This design was run with a modified .lib file in place of the original IHP SG13G2 PDK's. Gate delays, capacitances and power were changed (see the excerpt below), so these are not the results of the original IHP SG13G2. The PDK's .lef, .gds and wire RC files are unchanged.

[src/rtl/mem_lsu_if.sv]
// ---------------------------------------------------------------------------
// mem_lsu_if
//   Data-memory bus between the load/store unit and the data memory.
//   One request is outstanding at a time: the master holds dmem_req and its
//   fields stable until dmem_gnt. Loads are answered later by dmem_rvalid
//   with dmem_rdata.
//
//   Signals
//     dmem_req    master->slave  request
//     dmem_we     master->slave  1 = write
//     dmem_addr   master->slave  word-aligned byte address
//     dmem_be     master->slave  byte enables
//     dmem_wdata  master->slave  lane-replicated store data
//     dmem_gnt    slave->master  request accepted this cycle
//     dmem_rvalid slave->master  read data valid
//     dmem_rdata  slave->master  read word
// ---------------------------------------------------------------------------
interface mem_lsu_if #(
    parameter int DATA_WIDTH = 32
);
    logic                    dmem_req;
    logic                    dmem_we;
    logic [DATA_WIDTH-1:0]   dmem_addr;
    logic [DATA_WIDTH/8-1:0] dmem_be;
    logic [DATA_WIDTH-1:0]   dmem_wdata;
    logic                    dmem_gnt;
    logic                    dmem_rvalid;
    logic [DATA_WIDTH-1:0]   dmem_rdata;

    modport master (
        output dmem_req,
        output dmem_we,
        output dmem_addr,
        output dmem_be,
        output dmem_wdata,
        input  dmem_gnt,
        input  dmem_rvalid,
        input  dmem_rdata
    );

    modport slave (
        input  dmem_req,
        input  dmem_we,
        input  dmem_addr,
        input  dmem_be,
        input  dmem_wdata,
        output dmem_gnt,
        output dmem_rvalid,
        output dmem_rdata
    );
endinterface

[src/rtl/mem_lsu.sv]
// ---------------------------------------------------------------------------
// mem_lsu
//   Memory-stage load/store unit. Accepts one memory operation from EX/MEM,
//   runs the request/grant/response handshake on the data-memory bus, formats
//   load data (byte/half extraction with sign/zero extension) and stalls the
//   pipeline while the access is outstanding. Stores get byte enables and
//   lane-replicated write data. Misaligned accesses are flagged and never
//   reach memory.
//
//   Ports
//     clk            in   clock, rising edge
//     rst_n          in   asynchronous active-low reset
//     i_op_valid     in   EX/MEM holds a valid instruction (stable until done)
//     i_is_load      in   operation is a load
//     i_is_store     in   operation is a store
//     i_funct3       in   size/sign: 000 B, 001 H, 010 W, 100 BU, 101 HU
//     i_addr         in   effective byte address
//     i_store_data   in   rs2 value
//     i_kill         in   flush the current operation
//     dmem           ---  data-memory bus (mem_lsu_if.master)
//     o_stall        out  hold the pipeline
//     o_resp_valid   out  one-cycle completion pulse
//     o_load_rdata   out  formatted load result
//     o_misaligned   out  combinational alignment fault on the current op
// ---------------------------------------------------------------------------
module mem_lsu #(
    parameter int DATA_WIDTH = 32
) (
    input  logic                  clk,
    input  logic                  rst_n,
    input  logic                  i_op_valid,
    input  logic                  i_is_load,
    input  logic                  i_is_store,
    input  logic [2:0]            i_funct3,
    input  logic [DATA_WIDTH-1:0] i_addr,
    input  logic [DATA_WIDTH-1:0] i_store_data,
    input  logic                  i_kill,
    mem_lsu_if.master             dmem,
    output logic                  o_stall,
    output logic                  o_resp_valid,
    output logic [DATA_WIDTH-1:0] o_load_rdata,
    output logic                  o_misaligned
);

    typedef enum logic [2:0] {
        S_IDLE  = 3'd0,
        S_REQ   = 3'd1,
        S_WAIT  = 3'd2,
        S_DRAIN = 3'd3,
        S_DONE  = 3'd4
    } state_t;

    state_t                  r_state;
    logic                    r_req;
    logic                    r_we;
    logic [DATA_WIDTH-1:0]   r_addr;
    logic [DATA_WIDTH/8-1:0] r_be;
    logic [DATA_WIDTH-1:0]   r_wdata;
    logic [2:0]              r_funct3;
    logic [1:0]              r_off;
    logic [DATA_WIDTH-1:0]   r_load_rdata;
    logic                    r_resp_valid;

    logic                    w_mem_op;
    logic                    w_misal;
    logic                    w_launch;

    // Access size comes from funct3[1:0]; the encoding 11 (funct3 011/111)
    // and 110 fall into the word case, so they are checked and formatted as W.
    function automatic logic misal_f(input logic [2:0] f3, input logic [1:0] off);
        case (f3[1:0])
            2'b00:   return 1'b0;
            2'b01:   return off[0];
            default: return (off != 2'b00);
        endcase
    endfunction

    function automatic logic [DATA_WIDTH/8-1:0] store_be_f(input logic [2:0] f3,
                                                         input logic [1:0] off);
        case (f3[1:0])
            2'b00:   return 4'b0001 << off;
            2'b01:   return 4'b0011 << off;
            default: return 4'b1111;
        endcase
    endfunction

    function automatic logic [DATA_WIDTH-1:0] store_wdata_f(input logic [2:0] f3,
                                                          input logic [DATA_WIDTH-1:0] sd);
        case (f3[1:0])
            2'b00:   return {4{sd[7:0]}};
            2'b01:   return {2{sd[15:0]}};
            default: return sd;
        endcase
    endfunction

    function automatic logic [DATA_WIDTH-1:0] load_fmt_f(input logic [2:0] f3,
                                                       input logic [1:0] off,
                                                       input logic [DATA_WIDTH-1:0] rd);
        logic signed [7:0]  b;
        logic signed [15:0] h;
        b = rd[8*off +: 8];
        h = rd[16*off[1] +: 16];
        case (f3)
            3'b000:  return DATA_WIDTH'(b);
            3'b001:  return DATA_WIDTH'(h);
            3'b100:  return DATA_WIDTH'($unsigned(b));
            3'b101:  return DATA_WIDTH'($unsigned(h));
            default: return rd;
        endcase
    endfunction

    assign w_mem_op     = i_is_load | i_is_store;
    assign w_misal      = misal_f(i_funct3, i_addr[1:0]);
    assign o_misaligned = i_op_valid & w_mem_op & w_misal;
    assign w_launch     = (r_state == S_IDLE) & i_op_valid & w_mem_op & ~w_misal & ~i_kill;

    always_comb begin
        o_stall = w_launch;
        if ((r_state == S_REQ) || (r_state == S_WAIT) || (r_state == S_DRAIN)) begin
            o_stall = 1'b1;
        end
    end

    always_ff @(posedge clk or negedge rst_n) begin
        if (!rst_n) begin
            r_state      <= S_IDLE;
            r_req        <= 1'b0;
            r_we         <= 1'b0;
            r_addr       <= '0;
            r_be         <= '0;
            r_wdata      <= '0;
            r_funct3     <= 3'b000;
            r_off        <= 2'b00;
            r_load_rdata <= '0;
            r_resp_valid <= 1'b0;
        end else begin
            r_resp_valid <= 1'b0;
            case (r_state)
                S_IDLE: begin
                    // A late rvalid from an abandoned access lands here and is ignored.
                    if (w_launch) begin
                        r_state  <= S_REQ;
                        r_req    <= 1'b1;
                        r_we     <= i_is_store;
                        r_addr   <= {i_addr[DATA_WIDTH-1:2], 2'b00};
                        r_be     <= i_is_store ? store_be_f(i_funct3, i_addr[1:0]) : '0;
                        r_wdata  <= i_is_store ? store_wdata_f(i_funct3, i_store_data) : '0;
                        r_funct3 <= i_funct3;
                        r_off    <= i_addr[1:0];
                    end
                end
                S_REQ: begin
                    if (dmem.dmem_gnt) begin
                        r_req <= 1'b0;
                        if (r_we) begin
                            // A killed store that was granted has already been
                            // written; it just completes silently.
                            if (i_kill) begin
                                r_state <= S_IDLE;
                            end else begin
                                r_state      <= S_DONE;
                                r_resp_valid <= 1'b1;
                            end
                        end else begin
                            // A granted load owes us a response; a kill must
                            // still swallow it.
                            r_state <= i_kill ? S_DRAIN : S_WAIT;
                        end
                    end else if (i_kill) begin
                        r_req   <= 1'b0;
                        r_state <= S_IDLE;
                    end
                end
                S_WAIT: begin
                    if (i_kill) begin
                        // rvalid in the kill cycle is the response we would
                        // otherwise drain, so drop it and return to IDLE.
                        r_state <= dmem.dmem_rvalid ? S_IDLE : S_DRAIN;
                    end else if (dmem.dmem_rvalid) begin
                        r_load_rdata <= load_fmt_f(r_funct3, r_off, dmem.dmem_rdata);
                        r_state      <= S_DONE;
                        r_resp_valid <= 1'b1;
                    end
                end
                S_DRAIN: begin
                    if (dmem.dmem_rvalid) begin
                        r_state <= S_IDLE;
                    end
                end
                S_DONE: begin
                    r_state <= S_IDLE;
                end
                default: begin
                    r_state <= S_IDLE;
                    r_req   <= 1'b0;
                end
            endcase
        end
    end

    assign dmem.dmem_req   = r_req;
    assign dmem.dmem_we    = r_we;
    assign dmem.dmem_addr  = r_addr;
    assign dmem.dmem_be    = r_be;
    assign dmem.dmem_wdata = r_wdata;

    assign o_resp_valid = r_resp_valid;
    assign o_load_rdata = r_load_rdata;

endmodule

[src/flat_wrapper.sv]
// flat-port wrapper written by rule: the top's interface ports become plain ports
module mem_lsu_flat 
#(
    parameter int DATA_WIDTH = 32
)
  (clk, rst_n, i_op_valid, i_is_load, i_is_store, i_funct3, i_addr, i_store_data, i_kill, o_stall, o_resp_valid, o_load_rdata, o_misaligned, dmem_dmem_req, dmem_dmem_we, dmem_dmem_addr, dmem_dmem_be, dmem_dmem_wdata, dmem_dmem_gnt, dmem_dmem_rvalid, dmem_dmem_rdata);
  mem_lsu_if #(.DATA_WIDTH(DATA_WIDTH)) dmem_i ();
  input  logic clk;
  input  logic rst_n;
  input  logic i_op_valid;
  input  logic i_is_load;
  input  logic i_is_store;
  input  logic [2:0] i_funct3;
  input  logic [DATA_WIDTH-1:0] i_addr;
  input  logic [DATA_WIDTH-1:0] i_store_data;
  input  logic i_kill;
  output logic o_stall;
  output logic o_resp_valid;
  output logic [DATA_WIDTH-1:0] o_load_rdata;
  output logic o_misaligned;
  output wire logic [$bits(dmem_i.dmem_req)-1:0] dmem_dmem_req;
  output wire logic [$bits(dmem_i.dmem_we)-1:0] dmem_dmem_we;
  output wire logic [$bits(dmem_i.dmem_addr)-1:0] dmem_dmem_addr;
  output wire logic [$bits(dmem_i.dmem_be)-1:0] dmem_dmem_be;
  output wire logic [$bits(dmem_i.dmem_wdata)-1:0] dmem_dmem_wdata;
  input wire logic [$bits(dmem_i.dmem_gnt)-1:0] dmem_dmem_gnt;
  input wire logic [$bits(dmem_i.dmem_rvalid)-1:0] dmem_dmem_rvalid;
  input wire logic [$bits(dmem_i.dmem_rdata)-1:0] dmem_dmem_rdata;
  assign dmem_dmem_req = dmem_i.dmem_req;
  assign dmem_dmem_we = dmem_i.dmem_we;
  assign dmem_dmem_addr = dmem_i.dmem_addr;
  assign dmem_dmem_be = dmem_i.dmem_be;
  assign dmem_dmem_wdata = dmem_i.dmem_wdata;
  assign dmem_i.dmem_gnt = dmem_dmem_gnt;
  assign dmem_i.dmem_rvalid = dmem_dmem_rvalid;
  assign dmem_i.dmem_rdata = dmem_dmem_rdata;
  mem_lsu #(.DATA_WIDTH(DATA_WIDTH)) u_core (.clk(clk), .rst_n(rst_n), .i_op_valid(i_op_valid), .i_is_load(i_is_load), .i_is_store(i_is_store), .i_funct3(i_funct3), .i_addr(i_addr), .i_store_data(i_store_data), .i_kill(i_kill), .dmem(dmem_i), .o_stall(o_stall), .o_resp_valid(o_resp_valid), .o_load_rdata(o_load_rdata), .o_misaligned(o_misaligned));
endmodule
[config.mk]
export PLATFORM = ihp-sg13g2
export DESIGN_NAME = mem_lsu_flat
export DESIGN_NICKNAME = d
export VERILOG_FILES = /design/src/rtl/mem_lsu_if.sv /design/src/rtl/mem_lsu.sv /design/src/flat_wrapper.sv
export SDC_FILE = /design/constraint.sdc
export NUM_CORES = 1
export LEC_CHECK = 0
export BUFFER_PORTS_ARGS = -buffer_cell sg13g2_buf_2
export CELL_PAD_IN_SITES_DETAIL_PLACEMENT = 0
export CELL_PAD_IN_SITES_GLOBAL_PLACEMENT = 1
export CORE_ASPECT_RATIO = 0.9
export CORE_MARGIN = 25
export CORE_UTILIZATION = 43
export DETAILED_ROUTE_END_ITERATION = 7
export LIB_FILES = /design/modified/sg13g2_stdcell_typ_1p20V_25C.lib
export PLACE_DENSITY_LB_ADDON = 0.1
export SLEW_MARGIN = 20
export SYNTH_ARGS = -nofsm -noshare
export SYNTH_HDL_FRONTEND = slang
export SYNTH_SLANG_ARGS = --single-unit
[constraint.sdc]
create_clock -name clk -period 1.7 [get_ports clk]
set_input_delay 0.085 -clock clk [delete_from_list [all_inputs] [get_ports clk]]
set_output_delay 0.085 -clock clk [all_outputs]
set_load 0.1 [all_outputs]
[ihp-sg13g2_excerpts/config.mk]
# Excerpt of ihp-sg13g2/config.mk
# A value set with ?= is a default, which the design's own settings replace.
export DONT_USE_CELLS += \
sg13g2_lgcp_1 \
sg13g2_sighold \
sg13g2_slgcp_1 \
sg13g2_dfrbp_2
export IO_PLACER_V ?= Metal2
export IO_PLACER_H ?= Metal3
export MIN_ROUTING_LAYER    ?= Metal2
export MAX_ROUTING_LAYER    ?= Metal5
[ihp-sg13g2_excerpts/tech.lef]
# Excerpt of ihp-sg13g2/lef/sg13g2_tech.lef
LAYER Metal1
  TYPE ROUTING ;
  DIRECTION HORIZONTAL ;
  PITCH 0.42 ;
  WIDTH 0.16 ;
END Metal1
LAYER Metal2
  TYPE ROUTING ;
  DIRECTION VERTICAL ;
  PITCH 0.48 ;
  WIDTH 0.20 ;
END Metal2
LAYER Metal3
  TYPE ROUTING ;
  DIRECTION HORIZONTAL ;
  PITCH 0.42 ;
  WIDTH 0.20 ;
END Metal3
LAYER Metal4
  TYPE ROUTING ;
  DIRECTION VERTICAL ;
  PITCH 0.48 ;
  WIDTH 0.20 ;
END Metal4
LAYER Metal5
  TYPE ROUTING ;
  DIRECTION HORIZONTAL ;
  PITCH 0.42 ;
  WIDTH 0.20 ;
END Metal5
# Excerpt of ihp-sg13g2/lef/sg13g2_stdcell.lef
SITE CoreSite
  CLASS CORE ;
  SIZE 0.48 BY 3.78 ;
END CoreSite
[ihp-sg13g2_excerpts/setRC.tcl]
# Excerpt of ihp-sg13g2/setRC.tcl
# Resistance in kohm and capacitance in pF, per um of wire. Final timing uses extracted values instead.
set_layer_rc -layer Metal2 -resistance 2.53519E-03 -capacitance 1.69121E-04
set_layer_rc -layer Metal3 -resistance 1.54329E-03 -capacitance 1.82832E-04
set_layer_rc -layer Metal4 -resistance 6.31424E-04 -capacitance 1.66454E-04
set_layer_rc -layer Metal5 -resistance 6.84051E-04 -capacitance 8.57431E-05
set_wire_rc -signal -resistance 2.07259E-03 -capacitance 1.73072E-04
set_wire_rc -clock -resistance 2.48603E-03 -capacitance 1.44812E-04
[ihp-sg13g2_excerpts/modified/cells.lib]
/* modified .lib (not the original values) */
/* Excerpt of the modified library that the flow read. It holds, for a selection of cell families,
   the type with the most instances after synthesis (run 1). It also covers part of the worst setup
   path after synthesis (run 1). Delay tables are given for some arcs of that path, cut to the rows
   and columns near its slews and loads. Of an arc's conditions, only those that set its delay on
   the path are kept. Further tables are examples, with their first few index points only.
   Everything else is left out. */
/* /design/modified/sg13g2_stdcell_typ_1p20V_25C.lib (modified) */
library (sg13g2_stdcell_typ_1p20V_25C) {
  delay_model : table_lookup;
  capacitive_load_unit (1,pf);
  leakage_power_unit : "1pW";
  time_unit : "1ns";
  voltage_unit : "1V";
  nom_voltage : 1.2;
  power_lut_template (POWER_7x7ds1) {
    variable_1 : input_transition_time;
    variable_2 : total_output_net_capacitance;
  }
  lu_table_template (TIMING_DELAY_7x7ds1) {
    variable_1 : input_net_transition;
    variable_2 : total_output_net_capacitance;
  }
  power_lut_template (passive_POWER_7x1ds1) {
    variable_1 : input_transition_time;
  }
  cell (sg13g2_a21oi_1) {
    area : 9.072;
    cell_leakage_power : 59.528;
    pin (Y) {
      direction : "output";
      function : "!((A1*A2)+B1)";
      internal_power () {
        related_pin : "B1";
        rise_power (POWER_7x7ds1) {
          index_1 ("0.0186, 0.0966, 0.174");
          index_2 ("0.001, 0.0234, 0.039");
          values ( \
            "0.00191816, 0.00230087, 0.00226557", \
            "0.00186732, 0.00208801, 0.00212909", \
            "0.00199903, 0.00202253, 0.00207343" \
          );
        }
      }
    }
    pin (A1) {
      direction : "input";
      capacitance : 0.0044606;
    }
    pin (A2) {
      direction : "input";
      capacitance : 0.00451325;
    }
    pin (B1) {
      direction : "input";
      capacitance : 0.00425987;
    }
  }
  cell (sg13g2_a22oi_1) {
    area : 10.8486;
    pin (Y) {
      direction : "output";
      function : "!((A1*A2)+(B1*B2))";
      timing () {
        related_pin : "B1";
        timing_sense : negative_unate;
        timing_type : combinational;
        when : "(A1 * !A2)";
        cell_fall (TIMING_DELAY_7x7ds1) {
          index_1 ("0.0186, 0.0966, 0.174");
          index_2 ("0.001, 0.0234");
          values ( \
            "0.0353605, 0.119271", \
            "0.0585665, 0.152798", \
            "0.0726746, 0.18122" \
          );
        }
      }
    }
    pin (A1) {
      direction : "input";
      capacitance : 0.00459334;
    }
    pin (A2) {
      direction : "input";
      capacitance : 0.00458162;
    }
    pin (B1) {
      direction : "input";
      capacitance : 0.00449605;
    }
    pin (B2) {
      direction : "input";
      capacitance : 0.00446278;
    }
  }
  cell (sg13g2_and2_1) {
    area : 9.072;
    cell_leakage_power : 83.9421;
    pin (X) {
      direction : "output";
      function : "(A*B)";
      timing () {
        related_pin : "A";
        timing_sense : positive_unate;
        timing_type : combinational;
        cell_rise (TIMING_DELAY_7x7ds1) {
          index_1 ("0.0186, 0.0966");
          index_2 ("0.001, 0.0234, 0.039");
          values ( \
            "0.0616567, 0.125626, 0.16627", \
            "0.0915931, 0.156468, 0.197041" \
          );
        }
      }
    }
    pin (A) {
      direction : "input";
      capacitance : 0.00251713;
    }
    pin (B) {
      direction : "input";
      capacitance : 0.00251076;
    }
  }
  cell (sg13g2_buf_1) {
    area : 7.2576;
    cell_leakage_power : 71.7061;
    pin (X) {
      direction : "output";
      function : "A";
      timing () {
        related_pin : "A";
        timing_sense : positive_unate;
        timing_type : combinational;
        cell_fall (TIMING_DELAY_7x7ds1) {
          index_1 ("0.0186, 0.0966, 0.174, 0.3294");
          index_2 ("0.0234, 0.039");
          values ( \
            "0.124075, 0.16419", \
            "0.163456, 0.203648", \
            "0.187984, 0.2283", \
            "0.223777, 0.263985" \
          );
        }
      }
    }
    pin (A) {
      direction : "input";
      capacitance : 0.00244446;
    }
  }
  cell (sg13g2_dfrbpq_1) {
    area : 48.9888;
    cell_leakage_power : 301.204;
    pin (Q) {
      direction : "output";
      function : "IQ";
      timing () {
        related_pin : "CLK";
        timing_sense : non_unate;
        timing_type : rising_edge;
        cell_rise (TIMING_DELAY_7x7ds1) {
          index_1 ("0.0186, 0.0966");
          index_2 ("0.001, 0.0234");
          values ( \
            "0.118797, 0.168383", \
            "0.147351, 0.197374" \
          );
        }
      }
    }
    pin (CLK) {
      direction : "input";
      capacitance : 0.00301895;
      internal_power () {
        rise_power (passive_POWER_7x1ds1) {
          index_1 ("0.0186, 0.0966");
          values ( \
            "0.00817463, 0.00788877" \
          );
        }
      }
    }
    pin (D) {
      direction : "input";
      capacitance : 0.00154739;
    }
    pin (RESET_B) {
      direction : "input";
      capacitance : 0.00554446;
    }
    ff (IQ,IQN) {
      clear : "RESET_B'";
      clocked_on : "CLK";
      next_state : "D";
    }
  }
  cell (sg13g2_inv_1) {
    area : 5.4432;
    cell_leakage_power : 44.1022;
    pin (Y) {
      direction : "output";
      function : "!(A)";
      timing () {
        related_pin : "A";
        timing_sense : negative_unate;
        timing_type : combinational;
        cell_rise (TIMING_DELAY_7x7ds1) {
          index_1 ("0.0186, 0.0966, 0.174");
          index_2 ("0.001, 0.0234");
          values ( \
            "0.0170687, 0.0704644", \
            "0.0330617, 0.105725", \
            "0.0410512, 0.133655" \
          );
        }
      }
    }
    pin (A) {
      direction : "input";
      capacitance : 0.00387106;
    }
  }
  cell (sg13g2_mux2_1) {
    area : 18.144;
    cell_leakage_power : 98.5356;
    pin (X) {
      direction : "output";
      function : "(!S*A0)+(S*A1)";
      timing () {
        related_pin : "A0";
        timing_sense : positive_unate;
        timing_type : combinational;
        cell_rise (TIMING_DELAY_7x7ds1) {
          index_1 ("0.0186, 0.0966, 0.174");
          index_2 ("0.001, 0.0234");
          values ( \
            "0.087094, 0.164946", \
            "0.126244, 0.204463", \
            "0.152886, 0.232089" \
          );
        }
      }
      internal_power () {
        related_pin : "S";
        rise_power (POWER_7x7ds1) {
          index_1 ("0.0186, 0.0966, 0.174");
          index_2 ("0.001, 0.0234");
          values ( \
            "0.00943984, 0.00983566", \
            "0.00934485, 0.0097206", \
            "0.0093124, 0.00961452" \
          );
        }
      }
    }
    pin (A0) {
      direction : "input";
      capacitance : 0.00316983;
    }
    pin (A1) {
      direction : "input";
      capacitance : 0.00328846;
    }
    pin (S) {
      direction : "input";
      capacitance : 0.00575735;
    }
  }
  cell (sg13g2_nand2_1) {
    area : 7.2576;
    cell_leakage_power : 51.9972;
    pin (Y) {
      direction : "output";
      function : "!(A*B)";
      timing () {
        related_pin : "A";
        timing_sense : negative_unate;
        timing_type : combinational;
        cell_rise (TIMING_DELAY_7x7ds1) {
          index_1 ("0.0186, 0.0966, 0.174");
          index_2 ("0.001, 0.0234, 0.039");
          values ( \
            "0.0188559, 0.072094, 0.10798", \
            "0.0362756, 0.107496, 0.144662", \
            "0.0449688, 0.135546, 0.17715" \
          );
        }
      }
    }
    pin (A) {
      direction : "input";
      capacitance : 0.00305909;
    }
    pin (B) {
      direction : "input";
      capacitance : 0.00315681;
    }
  }
  cell (sg13g2_nor2_1) {
    area : 7.2576;
    cell_leakage_power : 71.3142;
    pin (Y) {
      direction : "output";
      function : "!(A+B)";
      timing () {
        related_pin : "A";
        timing_sense : negative_unate;
        timing_type : combinational;
        cell_rise (TIMING_DELAY_7x7ds1) {
          index_1 ("0.0966, 0.174");
          index_2 ("0.039, 0.0648, 0.108");
          values ( \
            "0.270591, 0.407472, 0.636105", \
            "0.296632, 0.433602, 0.662449" \
          );
        }
      }
    }
    pin (A) {
      direction : "input";
      capacitance : 0.00453061;
    }
    pin (B) {
      direction : "input";
      capacitance : 0.0043494;
    }
  }
  cell (sg13g2_o21ai_1) {
    area : 9.072;
    cell_leakage_power : 53.1888;
    pin (Y) {
      direction : "output";
      function : "!((A1+A2)*B1)";
      timing () {
        related_pin : "A1";
        timing_sense : negative_unate;
        timing_type : combinational;
        cell_rise (TIMING_DELAY_7x7ds1) {
          index_1 ("0.0186, 0.0966, 0.174");
          index_2 ("0.001, 0.0234");
          values ( \
            "0.062831, 0.210209", \
            "0.0896274, 0.24067", \
            "0.107051, 0.266739" \
          );
        }
      }
    }
    pin (A1) {
      direction : "input";
      capacitance : 0.00360756;
    }
    pin (A2) {
      direction : "input";
      capacitance : 0.00357444;
    }
    pin (B1) {
      direction : "input";
      capacitance : 0.0034343;
    }
  }
  cell (sg13g2_or2_1) {
    area : 9.072;
    cell_leakage_power : 66.6391;
    pin (X) {
      direction : "output";
      function : "(A+B)";
      timing () {
        related_pin : "A";
        timing_sense : positive_unate;
        timing_type : combinational;
        cell_rise (TIMING_DELAY_7x7ds1) {
          index_1 ("0.0186, 0.0966");
          index_2 ("0.001, 0.0234");
          values ( \
            "0.0501664, 0.108883", \
            "0.0832421, 0.142425" \
          );
        }
      }
    }
    pin (A) {
      direction : "input";
      capacitance : 0.00274031;
    }
    pin (B) {
      direction : "input";
      capacitance : 0.0025498;
    }
  }
  cell (sg13g2_tielo) {
    area : 7.2576;
    cell_leakage_power : 27.767;
    pin (L_LO) {
      direction : "output";
      function : "0";
    }
  }
}
(results with the modified .lib)
# ---- Cells and area after synthesis (run 1), for the excerpt's cell types
# cell_type n area_um2
set synth_cell_usage {}
lappend synth_cell_usage {dfrbpq_1 109 5339.8}
lappend synth_cell_usage {mux2_1 73 1324.5}
lappend synth_cell_usage {a21oi_1 42 381.0}
lappend synth_cell_usage {inv_1 42 228.6}
lappend synth_cell_usage {o21ai_1 39 353.8}
lappend synth_cell_usage {a22oi_1 32 347.2}
lappend synth_cell_usage {nand2_1 32 232.2}
lappend synth_cell_usage {buf_1 24 174.2}
lappend synth_cell_usage {nor2_1 11 79.8}
lappend synth_cell_usage {and2_1 10 90.7}
lappend synth_cell_usage {or2_1 5 45.4}
lappend synth_cell_usage {tielo 1 7.3}
lappend synth_cell_usage {{other types (15)} 93 1170.3}
lappend synth_cell_usage {{all cells} 513 9774.8}

# ---- Cell delays on the worst setup path before layout (run 1)
# No wires, ideal clock.
dict set report synth_launch {
  path_kind {input-to-output}
  input_arrival_ns 0.0850
}
# cell_type arc edge_in_out in_slew_ns fanout output_load_pF arc_delay_ns
set synth_path_arcs {}
lappend synth_path_arcs {buf_4 {A to X} {rise to rise} 0.0000 6 0.0224 0.0901}
lappend synth_path_arcs {or2_1 {A to X} {rise to rise} 0.0446 2 0.0089 0.0820}
lappend synth_path_arcs {a22oi_1 {B1 to Y} {rise to fall} 0.0420 5 0.0155 0.0988}
lappend synth_path_arcs {buf_1 {A to X} {fall to fall} 0.1063 10 0.0324 0.1896}
lappend synth_path_arcs {nor2_1 {A to Y} {fall to rise} 0.1232 1 0.1000 0.6028}
dict set report synth_capture {
  t_arrival_ns 1.1484
  required_time_ns 1.6150
  path_slack_ns 0.4666
}

(results with the modified .lib)
==> flow_metrics.env, run 1 <==
export IMPL_post_synth_top_count_cell="dfrbpq_1"
export IMPL_die_y_um=193.0
export IMPL_drt_wl_total_um=26260
export IMPL_nWellTaps=0
export IMPL_floorplan_initialDensity_pct=44.13
export IMPL_syn_instance_count=513
export IMPL_setup_tns_ps=0
export IMPL_grt_pass1_wl_um=38640
export IMPL_die_area_mm2=0.04033
export IMPL_grt_max_degree=17
export IMPL_arrival_ps=1860
export IMPL_die_w_um=208.9
export IMPL_grt_setup_unrepaired="no"
export IMPL_syn_to_final_growth_pct=39.98
export IMPL_dr_total_vias=4889
export IMPL_core_mm2=0.02215
export IMPL_yosysTopAreaCell="dfrbpq_1"
export IMPL_use_metal3_pct=14.23
export IMPL_cts_sinks=109
export IMPL_drt_iter0_drc=330
export IMPL_seqPwrFrac_pct=31.7
export IMPL_yosysSeqAreaShare_pct=54.63
export IMPL_cts_buffers=17
export IMPL_fmax_mhz=630.8
export IMPL_status="complete, but fails checks"
export IMPL_min_path_type="input port to flip-flop"
export IMPL_worstPathRequired_ps=1980
export IMPL_switching_share_pct=47.55
export IMPL_ant_nets=0
export IMPL_hpwl_um=21260
export IMPL_cap_violations=0
export IMPL_violations="fanout limit"
export IMPL_grtUsageTotal_pct=8.542
export IMPL_fin_nets=954
export IMPL_finalPower_w=0.01340
export IMPL_power_density_mw_per_mm2=979.1
export IMPL_routedWlPerCell_um=30.96
export IMPL_hold_start="i_kill"
export IMPL_worst_pin_slew_ps=446.7
export IMPL_gr_usage_metal4_pct=0.02206
export IMPL_setup_worst_path_start="u_core.r_off[1]$_DFFE_PN0P_"
export IMPL_hold_slack_ps=30.34
export IMPL_portBuffers=209
export IMPL_cts_tree="built"
export IMPL_post_route_worst_setup_slack_ps=114.6
export IMPL_yosys_register_bits=109
export IMPL_setup_violations=0
export IMPL_antenna_found_initial=0
export IMPL_p_leak_nw=333.8
export IMPL_dr_pass1_iters=4
export IMPL_cp_end_kind="flip-flop"
export IMPL_worstSetupStartpointType="flip-flop"
export IMPL_hold_violations=0
export IMPL_stdcell_count=848
export IMPL_clk_pin_slew_ps=40
export IMPL_cp_max_fo=7
export IMPL_htreeDepth=4
export IMPL_fanout_violations=1
export IMPL_finalCritPeriodShare_pct=93.26
export IMPL_drive_gt1_share_pct=28.54
export IMPL_power_frac_comb_pct=50.9
export IMPL_slew_viol_final=0
export IMPL_metal2_usage_pct=20.68
export IMPL_viasPerCell=5.765
export IMPL_yosys_area_top_type_share_pct=54.63
export IMPL_gp_congestion=0.5625
export IMPL_netlist_area_mm2=0.009776
export IMPL_clock_root_buffer="buf_8"
export IMPL_ys_top_cells_by_area="dfrbpq_1 (55%), mux2_1 (14%), a21oi_1 (3.9%)"
export IMPL_max_slew_margin_pct=82.18
export IMPL_placed_cells=752
export IMPL_dp_slack_ps=175.6
export IMPL_synth_common_cells="dfrbpq_1 (109), mux2_1 (73), a21oi_1 (42), inv_1 (42), o21ai_1 (39)"
export IMPL_grt_pass1_vias=5288
export IMPL_gr_total_overflow=0
export IMPL_r2r_start="u_core.r_off[1]$_DFFE_PN0P_"
export IMPL_synth_ff_type="dfrbpq_1"
export IMPL_fin_skew_ps=9.020
export IMPL_grt_busiest_layer="Metal2"
export IMPL_final_min_clock_period_ps=1585
export IMPL_rows=37
export IMPL_clk_latency_ps=370
export IMPL_cts_buffer_depth=2
export IMPL_n_antenna_cell=0
export IMPL_vdd_drop_max_uv=7729
export IMPL_crit_type="flip-flop to flip-flop"
export IMPL_power_switching_w=0.006371
export IMPL_synth_distinct_cells=27
export IMPL_drc_errors=0
export IMPL_syn_area_per_cell_um2=19.06
export IMPL_ys_warn_count=1
export IMPL_clkPwrFrac_pct=17.4
export IMPL_io_pins=212
export IMPL_internal_power_w=0.007026
-- repair_timing --
action | CTS | global route
resized for setup | 0 | 0
setup buffers | 0 | 2
hold endpoints to repair | 72 | 0
hold buffers | 74 | 0
endpoints found under the setup margin | 0 | 1
-- power groups by stage --
stage	Sequential, W	Clock (W)	Combinational [W]
floorplan	0.00785	0	0.00149
global placement	0.00426	0	0.00661
detailed placement	0.00427	0	0.00664
CTS	0.00426	0.00236	0.00682
global route	0.00435	0.00246	0.00712
finish	0.00425	0.00233	0.00682
-- layout make-up --
class                   instances  area [um2]
clock buffers                  20       776.6
inverters                      42       228.6
fillers                      1114        8470
flip-flops and latches        109        5340
repair buffers                355        3701
tie cells                       2       14.52
multi-input cells             320        3623
-- layer usage --
| layer | wire length [um] | share of wire (%) | vias up |
|---|---|---|---|
| Metal5 | 0 | 0 | - |
| Metal1 | - | - | 2539 |
| Metal4 | 491 | 1.9 | 0 |
| Metal2 | 13620 | 52 | 2263 |
| Metal3 | 12150 | 46 | 87 |
-- metrics by stage --
stage               utilization (%)  area (um2)
detailed placement            52.67       11670
CTS                           61.63       13650
global route                  61.77       13680
floorplan                         -        9783
finish                        61.77       13680
global placement              52.67       11670
-- critical path, stage by stage, from the launching register on --
cell and delay, ps:
dfrbpq_1 180, buf_1 200, buf_1 200, inv_1 140, o21ai_1 120, a22oi_1 120
a22oi_1 100, dlygate4sd3_1 440
-- cells in the final DEF, fill, tap and decap left out, drive strengths merged, types with 2 or more instances in the layout --
master	instances
buf	301
dfrbpq	109
dlygate4sd3	74
mux2	73
a21oi	43
inv	42
o21ai	39
a22oi	32
nand2	32
nand3	31
nand4	12
nor2	12
nand2b	11
and2	10
nor2b	9
or2	5
nor3	4
a21o	3
nand3b	2
tielo	2
-- kinds of logic (layout without fill, tap and decap cells) --
logic type	Yosys count	after routing	share of synthesized area, %
flops	109	109	54.63
other cells	1	2	0.07425
buf+inv	83	417	8.242
simple gates	129	129	11.51
compound gates	117	117	11.61
mux	74	74	13.94
-- path summary, 6_finish.rpt --
path	slack, ps	cells past startpoint	end
worst max register to register	110	7	u_core.o_load_rdata[0]$_DFFE_PN0P_
max in group asynchronous	760	4	u_core.dmem.dmem_wdata[13]$_DFFE_PN0P_
min in group asynchronous	360	2	u_core.dmem.dmem_addr[4]$_DFFE_PN0P_
worst min-delay path	30	5	u_core.r_state[0]$_DFFE_PN0P_
worst max-delay path	110	7	u_core.o_load_rdata[0]$_DFFE_PN0P_
worst min register to register	240	2	u_core.dmem.dmem_req$_DFFE_PN0P_
-- registers in the layout, indices dropped and copies added, names as in the netlist --
name,count
u_core.dmem.dmem_addr,30
u_core.dmem.dmem_be,4
u_core.dmem.dmem_req,1
u_core.dmem.dmem_wdata,32
u_core.dmem.dmem_we,1
u_core.o_load_rdata,32
u_core.o_resp_valid,1
u_core.r_funct3,3
u_core.r_off,2
u_core.r_state,3
Power figures use the tool's default switching activity.
==> run 2, diff against run 1 <==
--- a/config.mk
+++ b/config.mk
@@ -10,5 +10,5 @@
 export CELL_PAD_IN_SITES_GLOBAL_PLACEMENT = 1
 export CORE_ASPECT_RATIO = 0.9
-export CORE_MARGIN = 25
+export CORE_MARGIN = 20
 export CORE_UTILIZATION = 43
 export DETAILED_ROUTE_END_ITERATION = 7
==> constraint.sdc (replaced) <==
create_clock -name clk -period 1.7 [get_ports clk]
set_input_delay 0.085 -clock clk [delete_from_list [all_inputs] [get_ports clk]]
set_output_delay 0.085 -clock clk [all_outputs]
set_load 0.01 [all_outputs]
(results with the modified .lib)
==> flow_metrics.env, run 2 (synthesis gave the netlist of run 1 again) <==
export IMPL_syn_to_final_growth_pct=39.03
export IMPL_fanout_violations=1
export IMPL_routedWlPerCell_um=29.88
export IMPL_cts_setup_buffers=0
export IMPL_final_cell_mix="buf_2 (220), dfrbpq_1 (109), mux2_1 (73)"
export IMPL_violations="fanout limit"
export IMPL_cp_common_cell="a22oi_1"
export IMPL_metal2_usage_pct=22.06
export IMPL_cp_cell_sequence="buf_1 -> nor2_1 -> a22oi_1 -> a21oi_1 -> a22oi_1 -> dlygate4sd3_1"
export IMPL_nWellTaps=0
export IMPL_cp_top_family="buffers and inverters"
export IMPL_grt_pass1_vias=5208
export IMPL_drt_wl_total_um=25190
export IMPL_drive_gt1_share_pct=28.94
export IMPL_cts_buffers=17
export IMPL_fin_nets=949
export IMPL_core_mm2=0.02215
export IMPL_worstPathRequired_ps=1970
export IMPL_n_fill_cell=1106
export IMPL_worstSetupStartpointType="flip-flop"
export IMPL_stdcell_count=843
export IMPL_fin_skew_ps=6.152
export IMPL_path_depth=6
export IMPL_critPathBufInv=2
export IMPL_grt_max_degree=17
export IMPL_max_slew_margin_pct=81.84
export IMPL_crit_type="flip-flop to flip-flop"
export IMPL_gr_usage_metal4_pct=0.08556
export IMPL_n_antenna_cell=0
export IMPL_io_pins=212
export IMPL_register_area_mm2=0.005340
export IMPL_floorplan_initialDensity_pct=44.13
export IMPL_final_min_clock_period_ps=1550
export IMPL_worst_pin_slew_ps=455.3
export IMPL_design_area_mm2=0.01359
export IMPL_drt_iter0_drc=219
export IMPL_grt_pass1_wl_um=37760
export IMPL_cts_sinks=109
export IMPL_clk_latency_ps=360
export IMPL_drc_errors=0
export IMPL_timing_rr_end="u_core.o_load_rdata[1]$_DFFE_PN0P_"
export IMPL_antenna_found_initial=0
export IMPL_portBuffers=209
export IMPL_final_common_cell="buf_2"
export IMPL_hold_violations=0
export IMPL_dr_total_vias=4738
export IMPL_grtUsageTotal_pct=9.212
export IMPL_reg2reg_depth=6
export IMPL_setup_worst_path_end="u_core.o_load_rdata[1]$_DFFE_PN0P_"
export IMPL_fmax_mhz=645.3
export IMPL_dr_pass1_iters=4
export IMPL_arrival_ps=1820
export IMPL_regToRegSetupSlack_ps=150
export IMPL_r2r_start="u_core.r_funct3[1]$_DFFE_PN0P_"
export IMPL_clock_root_buffer="buf_8"
export IMPL_grt_setup_unrepaired="no"
export IMPL_clk_pin_slew_ps=40
export IMPL_die_area_mm2=0.03641
export IMPL_die_y_um=183.0
export IMPL_hpwl_um=20270
export IMPL_grt_busiest_layer="Metal2"
export IMPL_finalCritPeriodShare_pct=91.16
export IMPL_die_w_um=198.9
export IMPL_setup_tns_ps=0
export IMPL_gr_total_overflow=0
export IMPL_use_metal3_pct=15.40
export IMPL_p_leak_nw=337.9
export IMPL_cp_slowest_cell="dlygate4sd3_1"
export IMPL_htreeDepth=4
export IMPL_ant_nets=0
export IMPL_setup_violations=0
export IMPL_vdd_drop_max_uv=8174
export IMPL_worst_path_largest_cell_delay_ps=450
export IMPL_setup_worst_path_start="u_core.r_funct3[1]$_DFFE_PN0P_"
export IMPL_power_density_mw_per_mm2=708.4
export IMPL_gp_congestion=0.5707
export IMPL_cts_tree="built"
export IMPL_cp_end_kind="flip-flop"
export IMPL_status="complete, but fails checks"
export IMPL_cp_max_fo=7
export IMPL_slew_viol_final=0
export IMPL_min_path_type="input port to flip-flop"
export IMPL_multiInputGateArea_mm2=0.003625
export IMPL_cap_violations=0
export IMPL_viasPerCell=5.620
export IMPL_place_area_mm2=0.01165
export IMPL_cts_buffer_depth=2
export IMPL_rows=37
export IMPL_placed_cells=752
## run 2: cell count changes in the layout (fill, tap and decap cells not counted)
cell,before,now
and2_1,10,9
and2_2,0,1
buf_1,61,58
buf_2,218,220
buf_4,2,4
buf_8,4,1
dlygate4sd3_1,74,71
## run 2: repair_timing
action | CTS | global route
resized for setup | 0 | 1
endpoints found under the setup margin | 0 | 2
hold endpoints to repair | 75 | 0
hold buffers | 71 | 0
## run 2: per-stage QoR
stage / hold WS, ps / utilization [%] / worst slack (ps) / total power (W)
final: 15.14 / 61.35 / 150.3 / 0.009629
after global routing: 4.075 / 61.35 / 63.32 / 0.01013
after CTS: 1.111 / 61.34 / 89.58 / 0.009709
after detailed placement: 216.8 / 52.60 / 131.1 / 0.007250
after global placement: 213.2 / 52.60 / 191.9 / 0.007199
after floorplan: 158.7 / - / 582.2 / 0.005769
## run 2: worst min path at each step
stage	start	endpoint	slack (ps)	cells past startpoint
after floorplan	rst_n	u_core.dmem.dmem_addr[10]$_DFFE_PN0P_	160	0
after global placement	u_core.r_state[2]$_DFFE_PN0P_	u_core.r_state[1]$_DFFE_PN0P_	210	1
after detailed placement	u_core.r_state[2]$_DFFE_PN0P_	u_core.r_state[1]$_DFFE_PN0P_	220	1
after CTS	i_kill	u_core.r_state[0]$_DFFE_PN0P_	1	5
after global routing	i_funct3[1]	u_core.r_funct3[1]$_DFFE_PN0P_	4	2
final	i_funct3[1]	u_core.r_funct3[1]$_DFFE_PN0P_	20	2
## run 2: final cells by class
| class | count | area share [%] |
|---|---|---|
| Sequential cell | 109 | 39.29 |
| Multi-Input combinational cell | 320 | 26.67 |
| Timing Repair Buffer | 350 | 26.54 |
| Clock buffer | 20 | 5.714 |
| Inverter | 42 | 1.682 |
| Tie cell | 2 | 0.1068 |
## run 2: worst register-to-register path, delay by kind of cell (launching register included)
family	cells	stage delay (ps)
flip-flops	1	190
buffers and inverters	2	640
AND/OR/NAND/NOR	1	90
AO/OA/AOI/OAI	3	550
## run 2: report_power, final
group          switching (W)  internal, W
clock network       0.000750      0.00155
logic                0.00146      0.00157
registers           0.000519      0.00377
total                0.00273      0.00690
## run 2: per-layer routing
| metal | vias up | wire, um |
|---|---|---|
| Metal5 | - | 12 |
| Metal4 | 2 | 388 |
| Metal3 | 63 | 11680 |
| Metal2 | 2150 | 13110 |
| Metal1 | 2523 | - |
==> run 3, diff against run 2 <==
Settings changed: CORE_UTILIZATION 43 to 36.
Clock period 1.7 ns to 1.4 ns, I/O delays scaled along.
(results with the modified .lib)
==> flow_metrics.env, run 3 (synthesis gave the netlist of run 1 again) <==
export IMPL_status="complete, but fails checks"
export IMPL_violations="fanout limit"
export IMPL_fmax_mhz=774.3
export IMPL_slew_viol_final=0
export IMPL_final_common_cell="buf_2"
export IMPL_final_cell_mix="buf_2 (227), dfrbpq_1 (109), dlygate4sd3_1 (82)"
export IMPL_final_min_clock_period_ps=1292
export IMPL_hold_violations=0
export IMPL_routedWlPerCell_um=29.83
export IMPL_grt_max_degree=17
export IMPL_cts_buffer_depth=2
export IMPL_p_leak_nw=449.5
export IMPL_grt_pass1_wl_um=38480
export IMPL_drive_gt1_share_pct=29.18
export IMPL_rows=40
export IMPL_io_pins=212
export IMPL_ant_nets=0
export IMPL_worstPathRequired_ps=1330
export IMPL_drt_wl_total_um=25860
export IMPL_portBuffers=209
export IMPL_core_mm2=0.02620
export IMPL_gr_total_overflow=0
export IMPL_grt_pass1_vias=5380
export IMPL_fanout_violations=1
export IMPL_cp_max_fo=6
export IMPL_setup_tns_ps=0
export IMPL_hpwl_um=20960
export IMPL_cts_buffers=17
export IMPL_grt_setup_unrepaired="no"
export IMPL_min_path_type="input port to flip-flop"
export IMPL_dr_pass1_iters=4
export IMPL_viasPerCell=5.624
export IMPL_clock_root_buffer="buf_8"
export IMPL_hold_slack_ps=18.22
export IMPL_cts_tree="built"
export IMPL_die_y_um=196.3
export IMPL_antenna_found_initial=0
export IMPL_cts_sinks=109
export IMPL_die_w_um=213.7
export IMPL_clk_latency_ps=360
export IMPL_drt_iter0_drc=190
export IMPL_arrival_ps=1220
export IMPL_vdd_drop_max_uv=6969
export IMPL_cts_setup_buffers=0
export IMPL_setup_violations=0
export IMPL_n_antenna_cell=0
export IMPL_finalCritPeriodShare_pct=92.25
export IMPL_clk_pin_slew_ps=40
export IMPL_syn_to_final_growth_pct=42.35
export IMPL_reg2reg_depth=6
export IMPL_hold_depth=4
export IMPL_grtUsageTotal_pct=8.191
export IMPL_htreeDepth=4
export IMPL_gp_congestion=0.5863
export IMPL_fin_skew_ps=4.031
export IMPL_max_slew_margin_pct=83.46
export IMPL_worst_pin_slew_ps=414.8
export IMPL_drc_errors=0
export IMPL_floorplan_initialDensity_pct=37.31
export IMPL_crit_type="input port to primary output"
export IMPL_power_density_mw_per_mm2=841.9
export IMPL_cp_end_kind="primary output"
export IMPL_die_area_mm2=0.04196
export IMPL_worstSetupStartpointType="input port"
export IMPL_dr_total_vias=4876
export IMPL_cap_violations=0
export IMPL_fin_nets=973
export IMPL_nWellTaps=0
[run 3: cell count changes in the layout (fill, tap and decap cells not counted), sizes merged]
cell / change
dlygate4sd3: +11
buf: +13
[run 3: layer usage]
metal	routed length [um]	global-route usage, %
Metal5	0	0
Metal2	13350	19.53
Metal3	12240	13.78
Metal4	271	0.01046
[run 3: area by class of cell]
| type | count | area (um2) |
|---|---|---|
| tie | 2 | 14.52 |
| clock buffer | 20 | 776.6 |
| sequential | 109 | 5340 |
| fill | 1435 | 12280 |
| inverter | 42 | 228.6 |
| timing repair buffer | 374 | 3934 |
| multi-input combinational | 320 | 3623 |
[run 3: through the flow]
step | util [%] | worst slack [ps] | instances | cell area [um2] | power [W]
2_1_floorplan | - | 282.2 | 514 | 9783 | 0.007006
3_3_place_gp | 45.03 | 154.0 | 765 | 11800 | 0.008798
3_5_place_dp | 45.03 | 113.1 | 765 | 11800 | 0.008850
4_1_cts | 53.11 | 17.41 | 867 | 13910 | 0.01185
5_1_grt | 53.12 | 11.40 | 867 | 13920 | 0.01236
6_report | 53.12 | 108.4 | 867 | 13920 | 0.01172
[run 3: critical path: stages]
cell,delay [ps]
dlygate4sd3_1,430
buf_2,130
or2_1,120
a22oi_1,100
buf_2,160
nand2_1,80
nand2_1,40
buf_2,100
[run 3: path summary, 6_finish.rpt]
check / start / endpoint / slack, ps
setup / recovery: i_addr[0] / o_stall / 110
hold / removal: i_store_data[18] / u_core.dmem.dmem_wdata[18]$_DFFE_PN0P_ / 20
setup reg to reg: u_core.r_state[0]$_DFFE_PN0P_ / u_core.dmem.dmem_wdata[19]$_DFFE_PN0P_ / 130
hold reg to reg: u_core.dmem.dmem_wdata[14]$_DFFE_PN0P_ / u_core.dmem.dmem_wdata[14]$_DFFE_PN0P_ / 240
max in group asynchronous: rst_n / u_core.o_resp_valid$_DFF_PN0_ / 950
min in group asynchronous: rst_n / u_core.r_funct3[2]$_DFFE_PN0P_ / 70
[run 3: power breakdown]
part           switching [W]  total [W]  internal [W]
registers           0.000632    0.00521       0.00458
logic                0.00177    0.00370       0.00194
clock network       0.000918    0.00281       0.00189
total                0.00332     0.0117       0.00840
[run 3: timing repair]
item,CTS,global route
gates resized for setup,0,1
endpoints found under the setup margin,0,1
endpoints found under the hold margin,83,0
hold buffers,82,0
